[src/rtl/rsa_word_sequencer.sv]
// Feeds message words one at a time into the exponent_modulus core, with range and timeout errors.
// Optional RSASEQ_DECRYPT_EN adds mode_in/exp_d_in to pick the private exponent per word.
module rsa_word_sequencer #(
  parameter int WIDTH   = 16,
  parameter int TIMEOUT = 65535
) (
  input  logic             clk_in,
  input  logic             rst_in,
  input  logic [WIDTH-1:0] in_data_in,
  input  logic             in_valid_in,
  output logic             in_ready_out,
  input  logic [WIDTH-1:0] modulus_in,
  input  logic [WIDTH-1:0] exp_e_in,
`ifdef RSASEQ_DECRYPT_EN
  input  logic             mode_in,
  input  logic [WIDTH-1:0] exp_d_in,
`endif
  output logic             core_ready_out,
  output logic [WIDTH-1:0] core_value_out,
  output logic [WIDTH-1:0] core_modulus_out,
  output logic [WIDTH-1:0] core_exponent_out,
  input  logic [WIDTH-1:0] core_result_in,
  input  logic             core_busy_in,
  input  logic             core_valid_in,
  output logic [WIDTH-1:0] out_data_out,
  output logic             out_err_out,
  output logic             out_valid_out,
  input  logic             out_ready_in
);

  localparam logic [1:0] IDLE  = 2'd0;
  localparam logic [1:0] ISSUE = 2'd1;
  localparam logic [1:0] WAIT  = 2'd2;
  localparam logic [1:0] HOLD  = 2'd3;

  localparam int CW = $clog2(TIMEOUT + 1);
  localparam logic [CW-1:0] LAST = CW'(TIMEOUT - 1);

  logic [1:0]       state;
  logic [CW-1:0]    cnt;
  logic [WIDTH-1:0] exp_sel;
  logic             accept;
  logic             bad;

`ifdef RSASEQ_DECRYPT_EN
  assign exp_sel = mode_in ? exp_d_in : exp_e_in;
`else
  assign exp_sel = exp_e_in;
`endif

  // The core is never started on a word it cannot legally reduce.
  assign bad = (in_data_in >= modulus_in) ||
               (modulus_in < WIDTH'(2));

  assign in_ready_out   = !rst_in && (state == IDLE) &&
                          !core_busy_in;
  assign accept         = in_valid_in && in_ready_out;
  assign core_ready_out = (state == ISSUE);
  assign out_valid_out  = (state == HOLD);

  always_ff @(posedge clk_in) begin
    if (rst_in) begin
      state             <= IDLE;
      cnt               <= '0;
      core_value_out    <= '0;
      core_modulus_out  <= '0;
      core_exponent_out <= '0;
      out_data_out      <= '0;
      out_err_out       <= 1'b0;
    end else begin
      case (state)
        IDLE: begin
          if (accept) begin
            core_value_out    <= in_data_in;
            core_modulus_out  <= modulus_in;
            core_exponent_out <= exp_sel;
            if (bad) begin
              out_data_out <= '0;
              out_err_out  <= 1'b1;
              state        <= HOLD;
            end else begin
              state <= ISSUE;
            end
          end
        end
        ISSUE: begin
          cnt   <= '0;
          state <= WAIT;
        end
        WAIT: begin
          cnt <= cnt + CW'(1);
          // A result arriving on the final cycle still counts.
          if (core_valid_in) begin
            out_data_out <= core_result_in;
            out_err_out  <= 1'b0;
            state        <= HOLD;
          end else if (cnt == LAST) begin
            out_data_out <= '0;
            out_err_out  <= 1'b1;
            state        <= HOLD;
          end
        end
        HOLD: begin
          if (out_ready_in) state <= IDLE;
        end
        default: state <= IDLE;
      endcase
    end
  end

endmodule

[config.mk]
export PLATFORM = ihp-sg13g2
export DESIGN_NAME = rsa_word_sequencer
export DESIGN_NICKNAME = d
export VERILOG_FILES = /design/src/rtl/rsa_word_sequencer.sv
export SDC_FILE = /design/constraint.sdc
export NUM_CORES = 1
export LEC_CHECK = 0
export BUFFER_PORTS_ARGS = -buffer_cell sg13g2_buf_2
export CORE_MARGIN = 25
export CORE_UTILIZATION = 40
export DETAILED_ROUTE_END_ITERATION = 10
export SYNTH_ARGS = -nofsm -noshare
export SYNTH_HDL_FRONTEND = slang
export SYNTH_SLANG_ARGS = --single-unit
export TNS_END_PERCENT = 10
[constraint.sdc]
create_clock -name clk_in -period 2.4 [get_ports clk_in]
set_input_delay 0.6 -clock clk_in [delete_from_list [all_inputs] [get_ports clk_in]]
set_output_delay 0.6 -clock clk_in [all_outputs]
set_load 0.01 [all_outputs]
Word-level counts from Yosys, hierarchy flattened
Index checks and enable logic that the tools add are counted.
{"block": "op_classes", "addsub": 1, "n_lt_le_gt_ge": 2, "n_eq_ne": 8, "n_mux": 17, "n_reduce_logical": 12}
{"operator": "$mux 16", "count": 4}
{"operator": "$pmux 16 s2", "count": 2}
{"operator": "$add 16x1->16 const B", "count": 1}
{"operator": "$eq 16x16->1 const B", "count": 1}
{"operator": "$ge 16x16->1", "count": 1}
{"operator": "$lt 16x2->1 const B", "count": 1}
{"operator": "$mux 2", "count": 5}
{"operator": "$pmux 2 s4", "count": 1}
{"operator": "$eq 2x2->1 const B", "count": 2}
{"operator": "$mux 1", "count": 4}
{"operator": "$ne 2x2->1 const B", "count": 2}
{"operator": "$reduce_and 4->1", "count": 1}
{"operator": "$reduce_bool 2->1", "count": 2}
{"operator": "$logic_and 1x1->1", "count": 3}
{"operator": "$ne 3x3->1 const B", "count": 1}
{"operator": "$reduce_and 3->1", "count": 1}
{"operator": "$eq 2x1->1 const B", "count": 1}
{"operator": "$logic_not 1->1", "count": 2}
{"operator": "$logic_not 2->1", "count": 1}
{"operator": "$ne 2x1->1 const B", "count": 1}
{"operator": "$pmux 1 s2", "count": 1}
{"operator": "$reduce_and 2->1", "count": 1}
{"operator": "$logic_or 1x1->1", "count": 1}
{"block": "word_totals", "ff_bits": 83, "input_bits": 70, "wordCells": 47}

Depth between registers and ports, before layout
Gate-level depths: netlist of run 1.
{"block": "depth", "ltp_word": 6, "mapped_depth": 10, "ltp_nobuf": 7}

Worst setup path before layout of run 1
Ideal clock, no wire load.
{"block": "synth_timing", "path_type": "input port to flip-flop", "from": "input port rst_in", "to": "register core_exponent_out[0]", "t_arrival_ps": 1498, "required_ps": 2277, "slack_ps": 779, "cell_stages": 7, "path_cell_list": "buf_2 -> nor4_1 -> and2_1 -> buf_1 -> buf_2 -> buf_2 -> o21ai_1"}
{"block": "synth_between", "elab_chain_len": 5}
{"item": "start: declaration", "line": "8", "text": "input logic rst_in,"}
{"item": "$logic_not 1->1", "line": "55", "text": "assign in_ready_out = !rst_in && (state == IDLE) &&"}
{"item": "$logic_and 1x1->1 (2 in series)", "line": "55"}
{"item": "via in_ready_out", "line": "11", "text": "output logic in_ready_out,"}
{"item": "$logic_and 1x1->1", "line": "57", "text": "assign accept = in_valid_in && in_ready_out;"}
{"item": "$reduce_and 2->1 (no source line)"}
{"item": "end signal: assignment", "line": "76", "text": "core_exponent_out <= exp_sel;"}
{"item": "end: declaration", "line": "21", "text": "output logic [WIDTH-1:0] core_exponent_out,"}
The timed path passes the listed nets, and every way through them passes these cells.
A chain may end at the register's enable or synchronous reset.

Worst setup path in the final report of run 1
{"block": "layout_timing", "from": "input port modulus_in[9]", "to": "register out_data_out[1]"}
{"block": "layout_between", "elab_chain_len": 4}
{"item": "start: declaration", "line": "12", "text": "input logic [WIDTH-1:0] modulus_in,"}
{"item": "$ge 16x16->1 / $lt 16x2->1 (equally long branches)", "line": "52, 53"}
{"item": "$logic_or 1x1->1 (*)", "line": "52", "text": "assign bad = (in_data_in >= modulus_in) ||"}
{"item": "$ne 2x2->1 (no source line) (*)"}
{"item": "$reduce_and 4->1 (no source line) (*)"}
{"item": "end signal: assignment", "line": "94", "text": "out_data_out <= core_result_in;"}
{"item": "end: declaration", "line": "25", "text": "output logic [WIDTH-1:0] out_data_out,"}
Every way passes the cells marked *; elsewhere a longest branch is shown, timed or not.

==> impl_metrics.json, run 1 <==
{
  "cp_num_buf_inv": 2,
  "routed_via_density": 5.326,
  "metal3_length_mm": 8.028,
  "leakagePower_uw": 0.5848,
  "wl_metal2_mm": 10.23,
  "path_cells": "buf_2, nor2b_1, a221oi_1, nor2_1, a221oi_1, o21ai_1, buf_1, nand3_1, a21oi_1",
  "grt_antenna_before_repair": 0,
  "route.detailed.wl_per_inst_um": 24.28,
  "postRouteAntennaNets": 0,
  "cp.arrival_ns": 1.92,
  "metal4_length_um": 606,
  "synthMuxAreaShare_pct": 0,
  "drc": 0,
  "period_share_pct": 73.11,
  "gp_congestion": 0.5362,
  "synth.cell_area_um2": 7925,
  "final_max_slew_viol_count": 0,
  "insertedDiodeCount": 0,
  "regArea_um2": 4066,
  "rr_worst_depth": 8,
  "start_util_pct": 41.55,
  "drv_fanout": 1,
  "layout_setup_ws_ns": 0.6453,
  "die_height_um": 190.8,
  "finClkSkew_ns": 0.01226,
  "tightest_slew_ns": 0.4432,
  "r2r_end": "out_data_out[1]",
  "path_max_fanout": 8,
  "end_kind": "flop",
  "crit_family": "compound AO/OA/AOI/OAI gates",
  "yosys_warnings": 1,
  "crit_type": "input port to flop",
  "hold_viol": 0,
  "cts_hold_repair.buffers": 0,
  "cpMostUsedCell": "a221oi_1",
  "cts_setup_buffers": 0,
  "grt_pass1_wl_mm": 28.29,
  "final_nets": 836,
  "synthCells": 520,
  "vias": 4138,
  "synth-simple-area-share_pct": 26.08,
  "clockBufferDepth": 2,
  "first_pass_iters": 4,
  "multiInputGateArea_um2": 3348,
  "hp-start": "core_value_out[11]",
  "wirelength_mm": 18.86,
  "root_buffer": "buf_8",
  "reg2reg_slack_ns": 0.66,
  "nWellTaps": 0,
  "cts_tree": "built",
  "ir_drop_mv": 14.86,
  "synth_comb_area_leader": "simple AND/OR/NAND/NOR gates",
  "layout_commonest_cell": "buf_2",
  "synth_compound_area_share_pct": 14.88,
  "die_w_um": 190.8,
  "p_per_area_nw_per_um2": 359.9,
  "synth-xor-area-share_pct": 1.282,
  "grt_usage_pct": 6.995,
  "dp_slack_ns": 0.3594,
  "core-area_um2": 19070,
  "max_cap_viol_count": 0,
  "clkLatencyLatePin_ns": 0.30,
  "slowest_delay_ns": 0.39,
  "rsz0062_at_grt": "false",
  "htreeDepth": 4,
  "failed_checks": "max-fanout violations",
  "max-slew-margin-rel_pct": 82.32,
  "io_pins": 138,
  "grt_max_degree": 17,
  "status": "complete, but fails checks",
  "r2r-start": "cnt[6]",
  "setup_viol": 0,
  "hold_end": "core_value_out[11]",
  "synth.distinct_cells": 27,
  "path_clk_slew_ns": 0.03,
  "ys_ff_latch": 83,
  "fmax_mhz": 569.9,
  "cts.sinks": 83,
  "cts_resized": 0,
  "required_ns": 2.56,
  "dp_hpwl_mm": 15.59,
  "dieArea_um2": 36390,
  "grt_pass1_vias": 4177,
  "grt-ovfl-total": 0,
  "area_growth_pct": 32.88,
  "numCtsBuffers": 17,
  "critPathLaunchType": "input port",
  "avgSynthCellArea_um2": 15.24,
  "drive_gt1_share_pct": 20.72,
  "io_buffers": 137,
  "holdPathStages": 2,
  "final_cell_mix": "buf_2 (140), nand2_1 (126), dfrbpq_1 (83), tiehi (83), o21ai_1 (70)",
  "core.rowCount": 36,
  "layout_min_cycle_time_ns": 1.755,
  "drtIter0Drc": 258,
  "nFillCells": 1101,
  "ys_seq_area_share_pct": 51.31,
  "cpMaxStageDelayCell": "o21ai_1",
  "min_path_type": "flop to flop",
  "setup_tns_ns": 0
}
cell type report:
| type | instances | share of cell area, % |
|---|---|---|
| multi-input cells | 378 | 31.79 |
| inverters | 18 | 0.9304 |
| flip-flops and latches | 83 | 38.61 |
| repair buffers | 185 | 15.16 |
| clock buffers | 17 | 7.116 |
| tie cells | 83 | 5.720 |
| clock inverters | 13 | 0.6719 |
sequential cells by signal, indices dropped and copies added, names as in the netlist:
| register | cells |
|---|---|
| core_modulus_out | 16 |
| state | 2 |
| core_value_out | 16 |
| out_data_out | 16 |
| core_exponent_out | 16 |
| out_err_out | 1 |
| cnt | 16 |
per-layer routing:
metal | vias to the layer above | part of all wire [%] | GRT usage [%]
Metal1 | 2244 | - | -
Metal2 | 1808 | 54 | 18.32
Metal3 | 86 | 43 | 10.52
Metal5 | - | 0 | 0
Metal4 | 0 | 3.2 | 0
where the power goes:
part	total, µW	internal (µW)	switching [µW]
registers	2000	1970	30.1
clock network	1480	1010	464
logic	314	125	189
cells by family after synthesis:
family,after synthesis
xor+xnor,7
flops,83
other cells,1
simple gates,250
buf+inv,58
compound gates,121
cells in the mapped netlist:
master | instances | share of area (%)
a21o_1 | 6 | 0.96
a21oi_1 | 26 | 3.0
a21oi_2 | 1 | 0.18
a221oi_1 | 6 | 1.1
a22oi_1 | 12 | 1.6
and2_1 | 9 | 1.0
buf_1 | 21 | 1.9
buf_2 | 9 | 1.0
buf_4 | 7 | 1.3
buf_8 | 3 | 0.89
dfrbpq_1 | 83 | 51
inv_1 | 18 | 1.2
nand2_1 | 126 | 12
nand2b_1 | 13 | 1.5
nand3_1 | 29 | 3.3
nand3b_1 | 3 | 0.48
nand4_1 | 10 | 1.4
nor2_1 | 26 | 2.4
nor2b_1 | 15 | 1.7
nor3_1 | 6 | 0.69
nor3_2 | 2 | 0.41
nor4_1 | 10 | 1.4
nor4_2 | 1 | 0.27
o21ai_1 | 70 | 8.0
tiehi | 1 | 0.092
xnor2_1 | 5 | 0.92
xor2_1 | 2 | 0.37
how the worst max path moves through the flow:
stage / from / endpoint / slack (ns) / cells after the start
final: modulus_in[9] / out_data_out[1] / 0.65 / 9
after global routing: cnt[6] / out_data_out[1] / 0.42 / 8
after CTS: cnt[6] / out_data_out[6] / 0.65 / 8
after detailed placement: modulus_in[9] / out_data_out[6] / 0.36 / 9
after global placement: modulus_in[15] / out_data_out[6] / 0.41 / 8
after floorplan: rst_in / core_exponent_out[0] / 0.78 / 7
tightest hold or removal path: stages, from the launching register on:
cell and delay, ns:
dfrbpq_1 0.17, nand2_1 0.04, o21ai_1 0.05
metrics by stage:
step | instances | util (%) | power [µW] | hold slack, ns | area [µm²]
3_5_place_dp | 747 | 50.91 | 2330 | 0.2862 | 9711
4_1_cts | 777 | 55.21 | 3822 | 0.2944 | 10530
3_3_place_gp | 747 | 50.91 | 2322 | 0.2815 | 9711
5_1_grt | 777 | 55.21 | 3921 | 0.3015 | 10530
2_1_floorplan | 602 | - | 2185 | 0.2972 | 8520
6_report | 777 | 55.21 | 3790 | 0.2911 | 10530
Power figures use the tool's default switching activity.
==> inputs of run 2 (changes only) <==
ABC_AREA = 1   (was not set)
clock period = 1.7 ns   (was 2.4 ns; I/O delays follow)
==> impl_metrics.json, run 2 <==
{
  "ys_ff_latch": 83,
  "min_path_type": "input port to flop",
  "period_share_pct": 88.95,
  "reg2reg_slack_ns": 0.19,
  "path_cells": "nand3_1, nor2b_2, inv_2, nor2_2, inv_2, nor3_2, nand4_1, nand2b_1, xnor2_1, nand2_2, a21oi_2",
  "dieArea_um2": 35690,
  "critPathLaunchType": "flop",
  "die_height_um": 188.9,
  "final_nets": 840,
  "grt_max_degree": 17,
  "synth_flop_cell": "dfrbpq_1",
  "layout_commonest_cell": "buf_2",
  "holdPathStages": 3,
  "cts_hold_repair.buffers": 0,
  "htreeDepth": 4,
  "cp.arrival_ns": 1.72,
  "routed_via_density": 5.029,
  "vias": 3928,
  "setup_viol": 0,
  "avgSynthCellArea_um2": 15.23,
  "synth_most_common_cell": "dfrbpq_1",
  "final_cell_mix": "buf_2 (144), dfrbpq_1 (83), tiehi (83)",
  "clkLatencyLatePin_ns": 0.34,
  "layout_setup_ws_ns": 0.1879,
  "grt-ovfl-total": 0,
  "required_ns": 1.91,
  "synth.distinct_cells": 32,
  "crit_type": "flop to flop",
  "ys_seq_area_share_pct": 52.67,
  "cts_tree": "built",
  "path_max_fanout": 6,
  "cpMaxStageDelayCell": "dfrbpq_1",
  "rsz0062_at_grt": "false",
  "root_buffer": "buf_4",
  "fin_util_pct": 54.33,
  "cts.sinks": 83,
  "max-slew-margin-rel_pct": 86.22,
  "finClkSkew_ns": 0.002330,
  "crit_family": "simple AND/OR/NAND/NOR gates",
  "yosys-top-cells-area": "dfrbpq_1 (53%), nand3_1 (8.1%), nand2_1 (7.4%)",
  "synth_top_area_cell": "dfrbpq_1",
  "dp_slack_ns": -0.02950,
  "grt_pass1_wl_mm": 27.97,
  "first_pass_iters": 4,
  "nWellTaps": 0,
  "final_max_slew_viol_count": 0,
  "p_per_area_nw_per_um2": 575.1,
  "path_clk_slew_ns": 0.03,
  "route.detailed.wl_per_inst_um": 23.38,
  "slowest_delay_ns": 0.23,
  "fmax_mhz": 661.3,
  "area_growth_pct": 32.39,
  "end_kind": "flop",
  "ir_drop_mv": 14.95,
  "grt_antenna_before_repair": 0,
  "synth_top_cell_area_share_pct": 52.67,
  "max_cap_viol_count": 0,
  "gp_congestion": 0.5763,
  "drive_gt1_share_pct": 25.74,
  "tightest_slew_ns": 0.3456,
  "insertedDiodeCount": 0,
  "drtIter0Drc": 132,
  "io_pins": 138,
  "cp_num_buf_inv": 2,
  "synthTopCellsByCount": "dfrbpq_1 (83), nand2_1 (79), nand3_1 (69)",
  "grt_pass1_vias": 4188,
  "leakagePower_uw": 0.5775,
  "grt_usage_pct": 6.867,
  "synth.cell_area_um2": 7720,
  "r2r_end": "cnt[15]",
  "core.rowCount": 36,
  "postLayoutCellArea_um2": 10220,
  "rr_worst_depth": 11,
  "failed_checks": "max-fanout violations",
  "drv_fanout": 1,
  "clockBufferDepth": 2,
  "postRouteAntennaNets": 0,
  "wirelength_mm": 18.26,
  "synthCells": 507,
  "hp-start": "exp_e_in[12]",
  "whs_ns": 0.2576,
  "numCtsBuffers": 17,
  "r2r-start": "cnt[0]",
  "io_buffers": 137,
  "hold_viol": 0,
  "cts_setup_buffers": 0,
  "die_w_um": 188.9,
  "layout_min_cycle_time_ns": 1.512,
  "start_util_pct": 41.04,
  "hold_end": "core_exponent_out[12]",
  "dp_hpwl_mm": 15.15,
  "status": "complete, but fails checks",
  "cts_resized": 0,
  "drc": 0,
  "yosys_warnings": 1,
  "place_area_um2": 9758,
  "core-area_um2": 18810,
  "cpMostUsedCell": "inv_2"
}
run 2: power breakdown:
part	switching (µW)	internal, µW
sequential	124	3060
clock	533	733
combinational	714	714
run 2: per-layer routing:
layer / wire length, µm / GRT usage (%)
Metal2: 9858 / 16.68
Metal3: 8188 / 11.35
Metal4: 189 / 0
Metal5: 21 / 0
run 2: worst max-delay path by stage:
stage                  startpoint  depth (start not counted)          endpoint  slack [ns]
finish                     cnt[0]                         11           cnt[15]        0.19
global route             state[1]                          9   out_data_out[7]        0.01
CTS                      state[1]                         11  out_data_out[12]        0.16
detailed placement  modulus_in[2]                         19   out_data_out[9]       -0.03
global placement    modulus_in[1]                         19   out_data_out[9]        0.02
floorplan                  rst_in                         13  out_data_out[10]        0.08
run 2: final cells by class:
class                      count  area (µm²)
sequential                    83        4066
timing repair buffer         191        1718
clock inverter                13       70.76
fill                        1127        8591
multi-input combinational    326        2996
inverter                      68       375.6
tie                           83       602.4
clock buffer                  17       391.9
run 2: kinds of logic after synthesis:
kind of cell	synth area share, %
other	0.09401
buffers and inverters	8.437
AOI/OAI and AO/OA	10.69
xor gates and xnor gates	0.7521
DFF	52.67
and+or+nand+nor	27.36
run 2: stage by stage:
stage / cells / total power [µW] / setup TNS [ns]
after floorplan: 589 / 4090 / 0
after CTS: 781 / 5941 / 0
final: 781 / 5877 / 0
after global placement: 750 / 4626 / 0
after detailed placement: 751 / 4655 / -0.1637
after global routing: 781 / 6176 / 0
run 2: tightest hold or removal path: cells and delay by family:
kind / cells / cell delay (ns)
buffers and inverters: 2 / 0.09
AOI/OAI and AO/OA: 1 / 0.05
==> inputs of run 3 (changes only) <==
ABC_AREA = not set   (was 1)
PLACE_DENSITY = 0.73   (was not set)
SKIP_CTS_REPAIR_TIMING = 1   (was not set)
==> impl_metrics.json, run 3 (synthesis gave the netlist of run 1 again) <==
{
  "first_pass_iters": 4,
  "ir_drop_mv": 8.191,
  "comb_power_share_pct": 8.8,
  "power_frac_seq_pct": 52.4,
  "numCtsBuffers": 17,
  "grt_pass1_wl_mm": 28.96,
  "path_max_fanout": 8,
  "dieArea_um2": 36390,
  "drv_fanout": 1,
  "rsz0062_at_grt": "false",
  "io_buffers": 137,
  "area_growth_pct": 35.37,
  "setup_viol": 0,
  "route.detailed.wl_per_inst_um": 24.13,
  "whs_ns": 0.2903,
  "postRouteAntennaNets": 0,
  "switching_share_pct": 18.11,
  "p_int_uw": 4403,
  "gp_congestion": 0.5463,
  "max-slew-margin-rel_pct": 89.66,
  "cts.sinks": 83,
  "grt_usage_pct": 7.059,
  "cp.arrival_ns": 1.68,
  "wirelength_mm": 19.01,
  "core-area_um2": 19070,
  "start_util_pct": 41.55,
  "insertedDiodeCount": 0,
  "period_share_pct": 88.82,
  "io_pins": 138,
  "clkLatencyLatePin_ns": 0.29,
  "grt_max_degree": 17,
  "setup_tns_ns": 0,
  "max_cap_viol_count": 0,
  "grt-ovfl-total": 0,
  "drc": 0,
  "reg2reg_slack_ns": 0.19,
  "layout_commonest_cell": "buf_2",
  "min_path_type": "flop to flop",
  "path_clk_slew_ns": 0.03,
  "critPathLaunchType": "flop",
  "endpoint": "out_data_out[0]",
  "grt_pass1_vias": 4319,
  "crit_path_start": "cnt[6]",
  "tightest_slew_ns": 0.2593,
  "hp-start": "core_value_out[5]",
  "drive_gt1_share_pct": 21.83,
  "vias": 4249,
  "status": "complete, but fails checks",
  "die_w_um": 190.8,
  "r2r_end": "out_data_out[0]",
  "crit_type": "flop to flop",
  "leakagePower_uw": 0.5752,
  "postLayoutCellArea_um2": 10730,
  "drtIter0Drc": 239,
  "htreeDepth": 4,
  "metal4_length_um": 738,
  "finClkSkew_ns": 0.004493,
  "fin_util_pct": 56.25,
  "r2r-start": "cnt[6]",
  "root_buffer": "buf_8",
  "dp_hpwl_mm": 15.74,
  "p_per_area_nw_per_um2": 501.2,
  "die_height_um": 190.8,
  "required_ns": 1.87,
  "layout_min_cycle_time_ns": 1.510,
  "routed_via_density": 5.392,
  "metal3_length_mm": 8.031,
  "grt_antenna_before_repair": 0,
  "fmax_mhz": 662.3,
  "clock_power_share_pct": 38.8,
  "clockBufferDepth": 2,
  "switchingPower_uw": 973.9,
  "cts_tree": "built",
  "rr_worst_depth": 9,
  "core.rowCount": 36,
  "final_max_slew_viol_count": 0,
  "nWellTaps": 0,
  "final_nets": 847,
  "wl_metal2_mm": 10.24,
  "end_kind": "flop",
  "failed_checks": "max-fanout violations",
  "final_cell_mix": "buf_2 (143), nand2_1 (126), dfrbpq_1 (83), tiehi (83), o21ai_1 (70)",
  "hold_viol": 0,
  "place_area_um2": 9908
}
run 3: changes by cell type in the layout (fill, tap and decap cells not counted), sizes merged, moves of 3 or more:
| cell | delta |
|---|---|
| inv | -50 |
| buf | +5 |
| a22oi | +4 |
| nand2b | -7 |
| a21oi | +11 |
| a221oi | +3 |
| nor2 | +3 |
| nor2b | -3 |
| and2 | +8 |
| nand2 | +44 |
| o21ai | +10 |
| nor4 | +6 |
| a21o | +6 |
| nand3 | -40 |
run 3: through the flow:
| stage | total power (µW) | setup slack, ns | instances |
|---|---|---|---|
| floorplan | 3085 | 0.2536 | 602 |
| global placement | 3298 | 0.06122 | 758 |
| detailed placement | 3314 | 0.02674 | 758 |
| CTS | 5415 | 0.1774 | 788 |
| global route | 5549 | 0.03133 | 788 |
| finish | 5377 | 0.1900 | 788 |
run 3: layer usage:
| layer | GRT usage, % | vias up | part of all wire [%] |
|---|---|---|---|
| Metal1 | - | 2269 | - |
| Metal2 | 18.27 | 1897 | 54 |
| Metal3 | 10.66 | 83 | 42 |
| Metal4 | 0.1590 | 0 | 3.9 |
| Metal5 | 0 | - | 0 |
run 3: worst max-delay path, stage by stage, from the launching register on:
cell	delay [ns]
dfrbpq_1	0.25
nand4_1	0.22
nor4_2	0.17
a21oi_2	0.10
nor3_2	0.16
nand3_1	0.11
buf_4	0.12
buf_1	0.12
nand3_1	0.07
a21oi_1	0.07
run 3: power groups by stage:
stage / clock network [µW] / registers, µW / logic [µW]
2_1_floorplan: 0 / 2840 / 240
3_3_place_gp: 0 / 2840 / 458
3_5_place_dp: 0 / 2840 / 470
4_1_cts: 2120 / 2820 / 472
5_1_grt: 2200 / 2830 / 524
6_report: 2090 / 2820 / 471
run 3: how the worst min path moves through the flow:
stage | end | slack (ns) | cells past startpoint
5_1_grt | core_exponent_out[3] | 0.27 | 3
2_1_floorplan | core_exponent_out[0] | 0.30 | 2
3_5_place_dp | core_exponent_out[13] | 0.29 | 2
6_report | core_value_out[5] | 0.29 | 2
3_3_place_gp | core_exponent_out[5] | 0.28 | 2
4_1_cts | core_exponent_out[5] | 0.27 | 3
run 3: cell type report:
class | count | area, µm²
fillers | 1113 | 8344
flip-flops and latches | 83 | 4066
multi-input cells | 378 | 3348
repair buffers | 196 | 1794
clock buffers | 17 | 749.3
tie cells | 83 | 602.4
inverters | 18 | 97.98
clock inverters | 13 | 70.76
